**src/rtl/multi_tick_divider.sv**
```systemverilog
// multi_tick_divider: NUM_CH independent, runtime-programmable clock-enable generators on sys_clk.
// Define SQUARE_OUT_EN to add a 50% duty square wave per channel on sq_out; otherwise sq_out is 0.
module multi_tick_divider #(
  parameter int unsigned NUM_CH  = 4,
  parameter int unsigned CNT_W   = 16,
  parameter int unsigned DEF_DIV = 31250,
  localparam int unsigned CH_W   = (NUM_CH > 1) ? $clog2(NUM_CH) : 1
) (
  input  logic              sys_clk,
  input  logic              reset_n,
  input  logic [NUM_CH-1:0] ch_en,
  input  logic              sync_restart,
  input  logic              cfg_valid,
  input  logic [CH_W-1:0]   cfg_ch,
  input  logic [CNT_W-1:0]  cfg_div,
  output logic              cfg_ready,
  output logic [NUM_CH-1:0] tick,
  output logic [NUM_CH-1:0] sq_out
);

  if (NUM_CH < 1) begin : g_bad_num_ch
    $error("NUM_CH must be at least 1");
  end
  if (longint'(DEF_DIV) >= (longint'(1) << CNT_W)) begin : g_bad_def_div
    $error("DEF_DIV does not fit in CNT_W bits");
  end

  localparam logic [CNT_W-1:0] DEF_DIV_W = CNT_W'(DEF_DIV);

  // Terminal count for a divisor; a divisor of 0 behaves as 1.
  function automatic logic [CNT_W-1:0] last_count(input logic [CNT_W-1:0] div);
    return (div == '0) ? '0 : div - CNT_W'(1);
  endfunction

  logic [CNT_W-1:0]  count_q    [NUM_CH];
  logic [CNT_W-1:0]  count_d    [NUM_CH];
  logic [CNT_W-1:0]  div_act_q  [NUM_CH];
  logic [CNT_W-1:0]  div_act_d  [NUM_CH];
  logic [CNT_W-1:0]  div_pend_q [NUM_CH];
  logic [CNT_W-1:0]  div_pend_d [NUM_CH];
  logic [NUM_CH-1:0] pend_q, pend_d;
  logic [NUM_CH-1:0] tick_q, tick_d;
  logic [NUM_CH-1:0] wrap, wr_acc;

  always_comb begin
    cfg_ready = 1'b1;
    wrap      = '0;
    wr_acc    = '0;
    for (int i = 0; i < NUM_CH; i++) begin
      // ">=" also catches a count left above a freshly shrunk divisor.
      wrap[i]   = ch_en[i] && (count_q[i] >= last_count(div_act_q[i]));
      wr_acc[i] = cfg_valid && !pend_q[i] && (cfg_ch == CH_W'(i));
      if (cfg_ch == CH_W'(i)) cfg_ready = !pend_q[i];
    end
  end

  always_comb begin
    count_d    = count_q;
    div_act_d  = div_act_q;
    div_pend_d = div_pend_q;
    pend_d     = pend_q;
    tick_d     = '0;
    for (int i = 0; i < NUM_CH; i++) begin
      if (sync_restart) begin
        count_d[i] = '0;
        if (pend_q[i]) begin
          div_act_d[i] = div_pend_q[i];
          pend_d[i]    = 1'b0;
        end
      end else begin
        if (ch_en[i]) begin
          if (wrap[i]) begin
            count_d[i] = '0;
            tick_d[i]  = 1'b1;
          end else begin
            count_d[i] = count_q[i] + CNT_W'(1);
          end
        end
        // The wrap above already used the old divisor; the new one takes over afterwards.
        if (pend_q[i] && (wrap[i] || !ch_en[i])) begin
          div_act_d[i] = div_pend_q[i];
          pend_d[i]    = 1'b0;
        end
      end
      // A write can only land on a channel with nothing pending, so it never collides with an apply.
      if (wr_acc[i]) begin
        div_pend_d[i] = cfg_div;
        pend_d[i]     = 1'b1;
      end
    end
  end

  always_ff @(posedge sys_clk) begin
    if (!reset_n) begin
      for (int i = 0; i < NUM_CH; i++) begin
        count_q[i]    <= '0;
        div_act_q[i]  <= DEF_DIV_W;
        div_pend_q[i] <= DEF_DIV_W;
      end
      pend_q <= '0;
      tick_q <= '0;
    end else begin
      count_q    <= count_d;
      div_act_q  <= div_act_d;
      div_pend_q <= div_pend_d;
      pend_q     <= pend_d;
      tick_q     <= tick_d;
    end
  end

  assign tick = tick_q;

`ifdef SQUARE_OUT_EN
  logic [NUM_CH-1:0] sq_q, sq_d;

  always_comb begin
    sq_d = sq_q;
    for (int i = 0; i < NUM_CH; i++) begin
      if (sync_restart) begin
        sq_d[i] = 1'b0;
      end else if (tick_d[i]) begin
        sq_d[i] = !sq_q[i];
      end
    end
  end

  always_ff @(posedge sys_clk) begin
    if (!reset_n) begin
      sq_q <= '0;
    end else begin
      sq_q <= sq_d;
    end
  end

  assign sq_out = sq_q;
`else
  assign sq_out = '0;
`endif

endmodule

```
**config.mk**
```make
export PLATFORM = asap7
export DESIGN_NAME = multi_tick_divider
export DESIGN_NICKNAME = d
export VERILOG_FILES = /design/src/rtl/multi_tick_divider.sv
export SDC_FILE = /design/constraint.sdc
export NUM_CORES = 1
export LEC_CHECK = 0
export BUFFER_PORTS_ARGS = -buffer_cell BUFx4_ASAP7_75t_R
export CORE_MARGIN = 1.5
export CORE_UTILIZATION = 57
export CORNER = TC
export DETAILED_ROUTE_END_ITERATION = 6
export PLACE_DENSITY = 0.79
export SETUP_SLACK_MARGIN = 20.0
export SKIP_LAST_GASP = 1
export SYNTH_ARGS = -nofsm -noshare
export SYNTH_HDL_FRONTEND = slang
export SYNTH_SLANG_ARGS = --single-unit
```
**constraint.sdc**
```tcl
# times in ps, capacitances in fF
create_clock -name sys_clk -period 420 [get_ports sys_clk]
set_input_delay 42 -clock sys_clk [delete_from_list [all_inputs] [get_ports sys_clk]]
set_output_delay 42 -clock sys_clk [all_outputs]
set_load 5 [all_outputs]
```
==> results of run 1 <==
==> cell families (layout without fill, tap and decap cells) <==
| logic type | Yosys count | in the layout | synth area share (%) |
|---|---|---|---|
| simple gates | 561 | 564 | 31.7 |
| compound gates | 318 | 319 | 21.5 |
| flops | 200 | 200 | 34.7 |
| buf+inv | 191 | 366 | 6.80 |
| xor+xnor | 51 | 51 | 4.89 |
| fa+ha+maj | 5 | 5 | 0.390 |
| other cells | 1 | 4 | 0.0260 |
==> cell type report <==
type / instances / area, um^2
Clock buffer: 22 / 4.23
Clock inverter: 10 / 2.25
Fill cell: 1435 / 95.5
Inverter: 112 / 4.93
Multi-Input combinational cell: 939 / 101
Sequential cell: 200 / 58.3
Tap cell: 126 / 3.67
Tie cell: 4 / 0.175
Timing Repair Buffer: 222 / 21.1
==> layer usage <==
metal | wire [um] | part of all wire, % | global-route usage [%]
M7 | 0 | 0 | 0
M6 | 0 | 0 | 0
M5 | 36 | 1.1 | 1.45
M4 | 282 | 8.7 | 1.90
M3 | 1690 | 52 | 20.3
M2 | 1220 | 38 | 21.7
==> timing repair <==
| action | CTS | global route |
|---|---|---|
| gates cloned | 10 | 4 |
| endpoints found under the setup margin | 132 | 133 |
| hold endpoints to repair | 36 | 0 |
| setup buffers | 13 | 11 |
| pin swaps | 48 | 28 |
| hold buffers | 13 | 0 |
| resized for setup | 34 | 21 |
==> critical path, stage by stage (launching register included) <==
cell	delay (ps)
DFFHQNx1	64
AND4x2	51
BUFx6f	23
AND4x1	38
NAND2x1	15
AND2x2	26
XOR2x2	33
AND4x1	33
AND2x2	22
AO21x2	35
BUFx6f	29
NAND2x1	10
OA211x2	38
==> report_power, final <==
part | leakage (nW) | internal [mW] | switching, mW
registers | 43.7 | 0.580 | 0.0116
logic | 162 | 0.0523 | 0.0548
clock network | 7.75 | 0.223 | 0.228
total | 214 | 0.856 | 0.294
==> path summary, 6_finish.rpt <==
check / to / startpoint / slack [ps]
worst max-delay path: div_act_q[5] / div_act_q[2] / -11
worst min-delay path: tick[3] / ch_en[3] / 7
worst max register to register: div_act_q[5] / div_act_q[2] / -11
worst min register to register: div_act_q[4] / div_pend_q[4] / 67
==> Yosys cell counts (all sizes together), types with 2 or more instances <==
master  number
AND2        59
AND3        80
AND4        40
AND5        13
AO21        77
AO22         6
AO221        9
AO31         5
AO32         9
AOI21       23
AOI211       3
AOI22        2
BUF         79
DFFHQN     200
INV        112
MAJ          5
NAND2      172
NAND3       13
NOR2        20
NOR3         3
OA21        45
OA211       92
OA22         5
OA31         3
OAI21       34
OR2         61
OR3         68
OR4         24
OR5          8
XNOR2       41
XOR2        10
==> sequential cells by signal, summed over array words and instances (netlist names) <==
signal	count
div_act_q	64
div_pend_q	64
tick	4
count_q	64
pend_q	4
==> through the flow <==
step | hold slack (ps) | setup TNS (ps)
after floorplan | 43.9 | -576
final | 6.55 | -298
after global routing | 2.37 | -1134
after detailed placement | 68.0 | -176
after global placement | 68.7 | -30.1
after CTS | 5.22 | -111
==> results.md, run 1 <==
* H-tree depth at 4
* Synth Area per Inst at 0.127 um^2
* DRT antenna net count at 0
* Pin count of the biggest net entering global routing at 51
* Number of clock buffers inserted by TritonCTS at 17
* CTS tree: done
* Routed Wire Length at 3230 um
* Number of global-route vias before repair at 11300
* Clock-pin slew on the worst setup and hold paths at 19 ps
* Critical Path AT at 509 ps
* Starting Density at 57.8%
* TritonCTS Sinks at 200
* Synth async-reset ratio at 0%
* VDD IR max at 3460 uV
* Post-Syn Area at 168 um^2
* Clk root buf: BUFx4
* Fin cells at 1635
* Worst-Skew Late Latency at 88 ps
* Max-Cap Viols at 0
* Sequential share of the synthesized area at 34.7%
* Startpoint Class: flop
* Place WS at -10.2 ps
* Area of all placed cells without fillers at 196 um^2
* Hold Crit Class: primary input to flop
* Fraction of layout cells with a size suffix above 1 at 41.6%
* Grt total ovfl at 0
* Nets at 1522
* CP endpoint kind: flop
* Crit Path Max Fanout at 8
* Gate Count Post-Synth at 1327
* Setup Viol. Count Final at 70
* Global placer's final weighted congestion at 0.564
* Final Cycle Share at 103%
* Commonest non-fill, non-tap cell in the layout: DFFHQNx1
* Slew Viols, Final at 0
* Total GRT Usage at 9.40%
* Antenna diode count at 0
* Final Power at 1.15 mW
* Post-DR vias/cell at 7.55
* Yosys top cell area share at 34.7%
* DP Cell Count at 1552
* Status: finished with violations
* LEAKAGE at 214 nW
* Die X at 20.2 um
* Required time worst endpoint at 498 ps
* Worst Skew at 7.47 ps
* Die area at 407 um^2
* Crit Path Class: flop to flop
* Dpl hpwl at 2280 um
* Top post-synthesis cells by area: DFFHQNx1 35%, NAND2x1 8.9%, OA211x2 6.4%, AO21x1 4.0%, AND3x1 3.7%
* Power Density at 5880 mW/mm^2
* Worst-margin pin slew at 127 ps
* Failing checks: negative setup slack
* Placement row count at 63
* Final worst slack at -10.6 ps
* Main synth FF type: DFFHQNx1
* Synth cell types at 48
* Final core occ at 67.2%
* Fmax achieved at 2.32 GHz
* Die Y-Extent at 20.2 um
* First-pass GRT wire length at 5190 um
* Cell Area, Placed at 183 um^2
* RSZ-0062 raised after global routing: yes
* Synth warn at 1
* Residual DRC at 0
* Via count at 12400
* Num ports at 35
* Clock tree buffer depth at 2
* Synth area leader: DFFHQNx1
* Commonest cells after routing, fill and taps aside: 200 x DFFHQNx1, 161 x NAND2x1, 153 x BUFx3
* 1st-pass router iterations at 4
* DR WL/cell at 1.98 um
* DRT iter0 DRCs at 237
* Port Buffers at 30
* Core Area at 291 um^2
* Synth-to-Final Area Change at 16.3%
* Clock period minus worst slack at 431 ps
* Hold depth at 3
* Final hold viol count at 0
* Max-slew headroom at 60.3%
* Reg2Reg Depth at 12
* Synth Register Bits at 200
Note: power is estimated with default switching activity, not from simulation.
==> run 2, diff against run 1 <==
Settings changed: RECOVER_POWER set to 50.
==> results.md, run 2 (synthesis gave the netlist of run 1 again) <==
* Hold Crit Class: primary input to flop
* Max-slew headroom at 53.6% (-6.7 points)
* CTS tree: done
* Clk root buf: BUFx4
* Die X at 20.2 um (unchanged)
* Final worst slack at -10.6 ps (-0.000300 ps)
* Die area at 407 um^2 (unchanged)
* Global routing usage on M3 at 20.3% (unchanged)
* DP Cell Count at 1552 (unchanged)
* Worst setup startpoint: div_act_q[2]
* Total GRT Usage at 9.40% (unchanged)
* Regs by FF count: count_q: 64 flops, div_act_q: 64 flops, div_pend_q: 64 flops
* Status: finished with violations
* Pin count of the biggest net entering global routing at 51 (unchanged)
* Failing checks: negative setup slack
* Number of global-route vias before repair at 11300 (unchanged)
* Starting Density at 57.8% (unchanged)
* Max-Cap Viols at 0 (unchanged)
* Worst reg2reg setup slack at -11 ps (about the same)
* Antenna diode count at 0 (unchanged)
* Fin cells at 1635 (unchanged)
* First-pass GRT wire length at 5190 um (unchanged)
* Die Y-Extent at 20.2 um (unchanged)
* Critical path's top delay family: simple AND/OR/NAND/NOR gates
* Clock period minus worst slack at 431 ps (+0.000300 ps)
* Synth-to-Final Area Change at 16.3% (about the same)
* Worst-margin pin slew at 148 ps (+21.4 ps)
* Gr busiest metal: M2
* Critical R2R Launch: div_act_q[2]
* VDD IR max at 3460 uV (about the same)
* DRT iter0 DRCs at 238 (+0.42%)
* Dpl hpwl at 2280 um (unchanged)
* Port Buffers at 30 (unchanged)
* Residual DRC at 0 (unchanged)
* Critical Path AT at 509 ps (about the same)
* Slew Viols, Final at 0 (unchanged)
* Nets at 1522 (unchanged)
* Number of clock buffers inserted by TritonCTS at 17 (unchanged)
* Post-DR vias/cell at 7.56 (about the same)
* H-tree depth at 4 (unchanged)
* Commonest non-fill, non-tap cell in the layout: DFFHQNx1
* M2 Resource Use GR at 21.7% (unchanged)
* CP bufs+invs at 2 (unchanged)
* Fmax achieved at 2.32 GHz (unchanged)
* Clock-pin slew on the worst setup and hold paths at 19 ps (about the same)
* Fillers at 1437 (+0.14%)
* Fraction of layout cells with a size suffix above 1 at 41.6% (unchanged)
* Max stage delay on crit path at 64 ps (about the same)
* Power Density at 5880 mW/mm^2 (about the same)
* Setup Viol. Count Final at 70 (unchanged)
* Clock tree buffer depth at 2 (unchanged)
* Worst Skew at 7.47 ps (unchanged)
* Commonest cells after routing, fill and taps aside: 200 x DFFHQNx1, 161 x NAND2x1, 151 x BUFx3
* Grt total ovfl at 0 (unchanged)
* Placement row count at 63 (unchanged)
* Num ports at 35 (unchanged)
* DR WL/cell at 1.98 um (about the same)
* Place WS at -10.2 ps (unchanged)
* 1st-pass router iterations at 4 (unchanged)
* Core Area at 291 um^2 (unchanged)
* Worst-Skew Late Latency at 88 ps (about the same)
* Via count at 12400 (+0.089%)
* CP Cell Sequence: AND4x2 -> BUFx6f -> AND4x1 -> NAND2x1 -> AND2x2 -> XOR2x2 -> AND4x1 -> AND2x2 -> AO21x2 -> BUFx6f -> NAND2x1 -> OA211x2
* TritonCTS Sinks at 200 (unchanged)
* Startpoint Class: flop
* Crit Path Max Fanout at 8 (unchanged)
* Global placer's final weighted congestion at 0.564 (unchanged)
* RSZ-0062 raised after global routing: yes
* Crit Path Class: flop to flop
* Hold_sp: ch_en[3]
* Final Cycle Share at 103% (about the same)
* Required time worst endpoint at 498 ps (about the same)
* Final hold viol count at 0 (unchanged)
* CP endpoint kind: flop
* Routed Wire Length at 3240 um (about the same)
* LEAKAGE at 214 nW (about the same)
* GR M4 Demand/Resource at 1.90% (unchanged)
* Slowest CP cell: DFFHQNx1
* DRT antenna net count at 0 (unchanged)
==> run 2: routing by layer <==
layer / wire [um] / up-vias
M7: 0 / -
M1: - / 4979
M4: 285 / 39
M5: 36 / 0
M2: 1220 / 6789
M6: 0 / 0
M3: 1690 / 556
==> run 2: path summary, 6_finish.rpt <==
path	cells after the start	to
worst min-delay path	3	tick[3]
worst max register to register	12	div_act_q[5]
worst max-delay path	12	div_act_q[5]
worst min register to register	2	div_act_q[4]
==> run 2: report_power, final <==
part           internal, mW  total [mW]  switching (mW)  leakage, nW
sequential            0.580       0.592          0.0116         43.7
combinational        0.0523       0.107          0.0548          162
clock                 0.223       0.451           0.228         7.75
==> run 2: layout make-up <==
type                       count  area (um^2)  share of cell area (%)
sequential                   200         58.3                    29.8
timing repair buffer         222         21.1                    10.8
tap                          126         3.67                    1.88
clock inverter                10         2.25                    1.15
clock buffer                  22         4.23                    2.16
tie                            4        0.175                  0.0894
inverter                     112         4.93                    2.52
multi-input combinational    939          101                    51.6
==> run 2: worst reg2reg max path, stage by stage, from the launching register on <==
cell      delay [ps]
DFFHQNx1          64
AND4x2            51
BUFx6f            25
AND4x1            38
NAND2x1           15
AND2x2            26
XOR2x2            33
AND4x1            34
AND2x2            22
AO21x2            35
BUFx6f            31
NAND2x1           11
OA211x2           38
==> run 2: per-stage QoR <==
stage	total power [mW]	utilization, %	area (um^2)	hold WS, ps	TNS [ps]
global route	1.17	67.2	196	2.37	-1134
finish	1.15	67.2	196	6.55	-297
CTS	1.15	66.4	193	5.22	-111
global placement	0.710	62.7	183	68.7	-30.1
floorplan	0.687	-	170	43.9	-576
detailed placement	0.711	62.7	183	68.0	-176
==> run 2: what timing repair did <==
action,4_1_cts,5_1_grt
setup buffers,13,11
pin swaps,48,28
setup endpoints to repair,132,133
gates resized for setup,34,21
hold endpoints to repair,36,0
cloned,10,4
hold buffers,13,0
==> run 3, diff against run 2 <==
Settings changed: CORE_MARGIN 1.5 to 1.
==> results.md, run 3 (synthesis gave the netlist of run 1 again) <==
* Status: finished with violations
* Failing checks: negative setup slack
* Post-DR vias/cell at 7.57 (+0.12%)
* Final core occ at 67.9% (+0.75 points)
* H-tree depth at 4 (unchanged)
* Grt total ovfl at 0 (unchanged)
* Max-Cap Viols at 0 (unchanged)
* Startpoint Class: flop
* VDD IR max at 3400 uV (-1.7%)
* Fillers at 1350 (-6.1%)
* Port Buffers at 30 (unchanged)
* Pin count of the biggest net entering global routing at 51 (unchanged)
* Slew Viols, Final at 0 (unchanged)
* Fmax achieved at 2.29 GHz (-1.4%)
* Synth-to-Final Area Change at 17.6%
* Starting Density at 57.8% (unchanged)
* Crit Path Max Fanout at 8 (unchanged)
* Slowest CP cell: DFFHQNx1
* Number of global-route vias before repair at 11500 (+1.6%)
* Final Power at 1.17 mW (+1.4%)
* Final Cycle Share at 104% (+1.4 points)
* Clock period minus worst slack at 437 ps (+5.96 ps)
* Antenna diode count at 0 (unchanged)
* Hold Crit Class: primary input to flop
* Dpl hpwl at 2200 um (-3.4%)
* 1st-pass router iterations at 6 (+2)
* Commonest cells after routing, fill and taps aside: 200 x DFFHQNx1, 157 x NAND2x1, 136 x BUFx3
* Regs by FF count: count_q: 64 flops, div_act_q: 64 flops, div_pend_q: 64 flops
* LEAKAGE at 219 nW (+2.4%)
* DR WL/cell at 1.97 um (-0.25%)
* Fraction of layout cells with a size suffix above 1 at 42.2% (+0.58 points)
* Via count at 12300 (-0.13%)
* Die Y-Extent at 19.2 um (-5.0%)
* CP endpoint kind: flop
* Worst-margin pin slew at 177 ps (+29.1 ps)
* DRT antenna net count at 0 (unchanged)
* Worst Skew at 7.86 ps (+0.392 ps)
* Setup Viol. Count Final at 99 (+41%)
* Worst-Skew Late Latency at 89 ps (about the same)
* Required time worst endpoint at 499 ps (about the same)
* Placement row count at 63 (unchanged)
* Residual DRC at 0 (unchanged)
* TritonCTS Sinks at 200 (unchanged)
* Post-route setup TNS at -619 ps (-323 ps)
* Crit Path Class: flop to flop
* Critical path's top delay family: compound AO/OA/AOI/OAI gates
* Max stage delay on crit path at 58 ps (-6 ps)
* Die X at 19.2 um (-5.0%)
* CTS tree: done
* Power Density at 5900 mW/mm^2 (+0.31%)
* Final hold viol count at 0 (unchanged)
* Nets at 1518 (-0.26%)
* RSZ-0062 raised after global routing: yes
* Num ports at 35 (unchanged)
* Final worst slack at -16.6 ps (-5.96 ps)
* CP Cell Sequence: AND5x2 -> BUFx6f -> BUFx6f -> AND3x4 -> OA211x2 -> OR2x2 -> MAJx2 -> OA211x2 -> NOR3x1 -> OA21x2 -> BUFx6f -> NAND2x1 -> OA211x2
* Routed Wire Length at 3220 um (-0.49%)
* Global placer's final weighted congestion at 0.561 (-0.60%)
* Commonest non-fill, non-tap cell in the layout: DFFHQNx1
* Total GRT Usage at 10.6% (+1.2 points)
* Clock-pin slew on the worst setup and hold paths at 24 ps (+5 ps)
* Max-slew headroom at 44.5% (-9.1 points)
* Critical Path AT at 516 ps (+7 ps)
* Clk root buf: BUFx4
* Number of clock buffers inserted by TritonCTS at 17 (unchanged)
* Die area at 368 um^2 (-9.7%)
* First-pass GRT wire length at 5240 um (+0.94%)
* DRT iter0 DRCs at 389 (+63%)
* CP bufs+invs at 3 (+1)
* Core Area at 291 um^2 (unchanged)
* Clock tree buffer depth at 2 (unchanged)
==> run 3: area by class of cell <==
cell class                      count  area [um^2]  area share [%]
Sequential cell                   200         58.3            29.5
Multi-Input combinational cell    938          102            51.4
Inverter                          112         4.93            2.49
Timing Repair Buffer              219         21.8            11.0
Clock inverter                     13         3.19            1.61
Clock buffer                       19         3.92            1.98
Tap cell                          126         3.67            1.86
Tie cell                            4        0.175          0.0885
==> run 3: power by group <==
| group | switching, mW | total (mW) | internal, mW |
|---|---|---|---|
| combinational | 0.0552 | 0.108 | 0.0524 |
| sequential | 0.0117 | 0.591 | 0.579 |
| clock | 0.247 | 0.468 | 0.221 |
==> run 3: tightest hold or removal path: stages <==
cell	delay, ps
BUFx2	15
BUFx4	28
AND3x1	20
==> run 3: repair_timing <==
action / CTS / global route
endpoints found under the hold margin: 40 / 0
setup buffers: 21 / 10
pin swaps: 66 / 51
gates cloned: 12 / 2
hold buffers: 14 / 0
gates resized for setup: 65 / 20
endpoints found under the setup margin: 131 / 134
==> run 3: metrics by stage <==
step,instance area (um^2),instances,hold slack (ps),worst slack (ps)
6_report,198,1631,5.24,-16.6
5_1_grt,198,1631,1.48,-20.4
4_1_cts,196,1619,3.34,-13.2
3_5_place_dp,182,1540,69.1,-9.05
3_3_place_gp,182,1540,68.8,-3.92
2_1_floorplan,170,1330,43.9,-27.8
==> run 3: metal layers <==
layer | share of wire, % | up-vias | track usage, % | routed length, um
M1 | - | 4968 | - | -
M2 | 37 | 6731 | 24.1 | 1200
M3 | 53 | 597 | 23.1 | 1710
M4 | 8.3 | 49 | 2.22 | 266
M5 | 1.3 | 2 | 1.92 | 42
M6 | 0.062 | 0 | 0 | 2
M7 | 0 | - | 0 | 0
==> run 3: final timing paths <==
| path | startpoint | end | slack (ps) | cells after the start |
|---|---|---|---|---|
| hold / removal | ch_en[3] | tick[3] | 5 | 3 |
| setup reg to reg | div_act_q[20] | div_act_q[18] | -17 | 13 |
| hold reg to reg | count_q[43] | count_q[43] | 68 | 2 |
| setup / recovery | div_act_q[20] | div_act_q[18] | -17 | 13 |
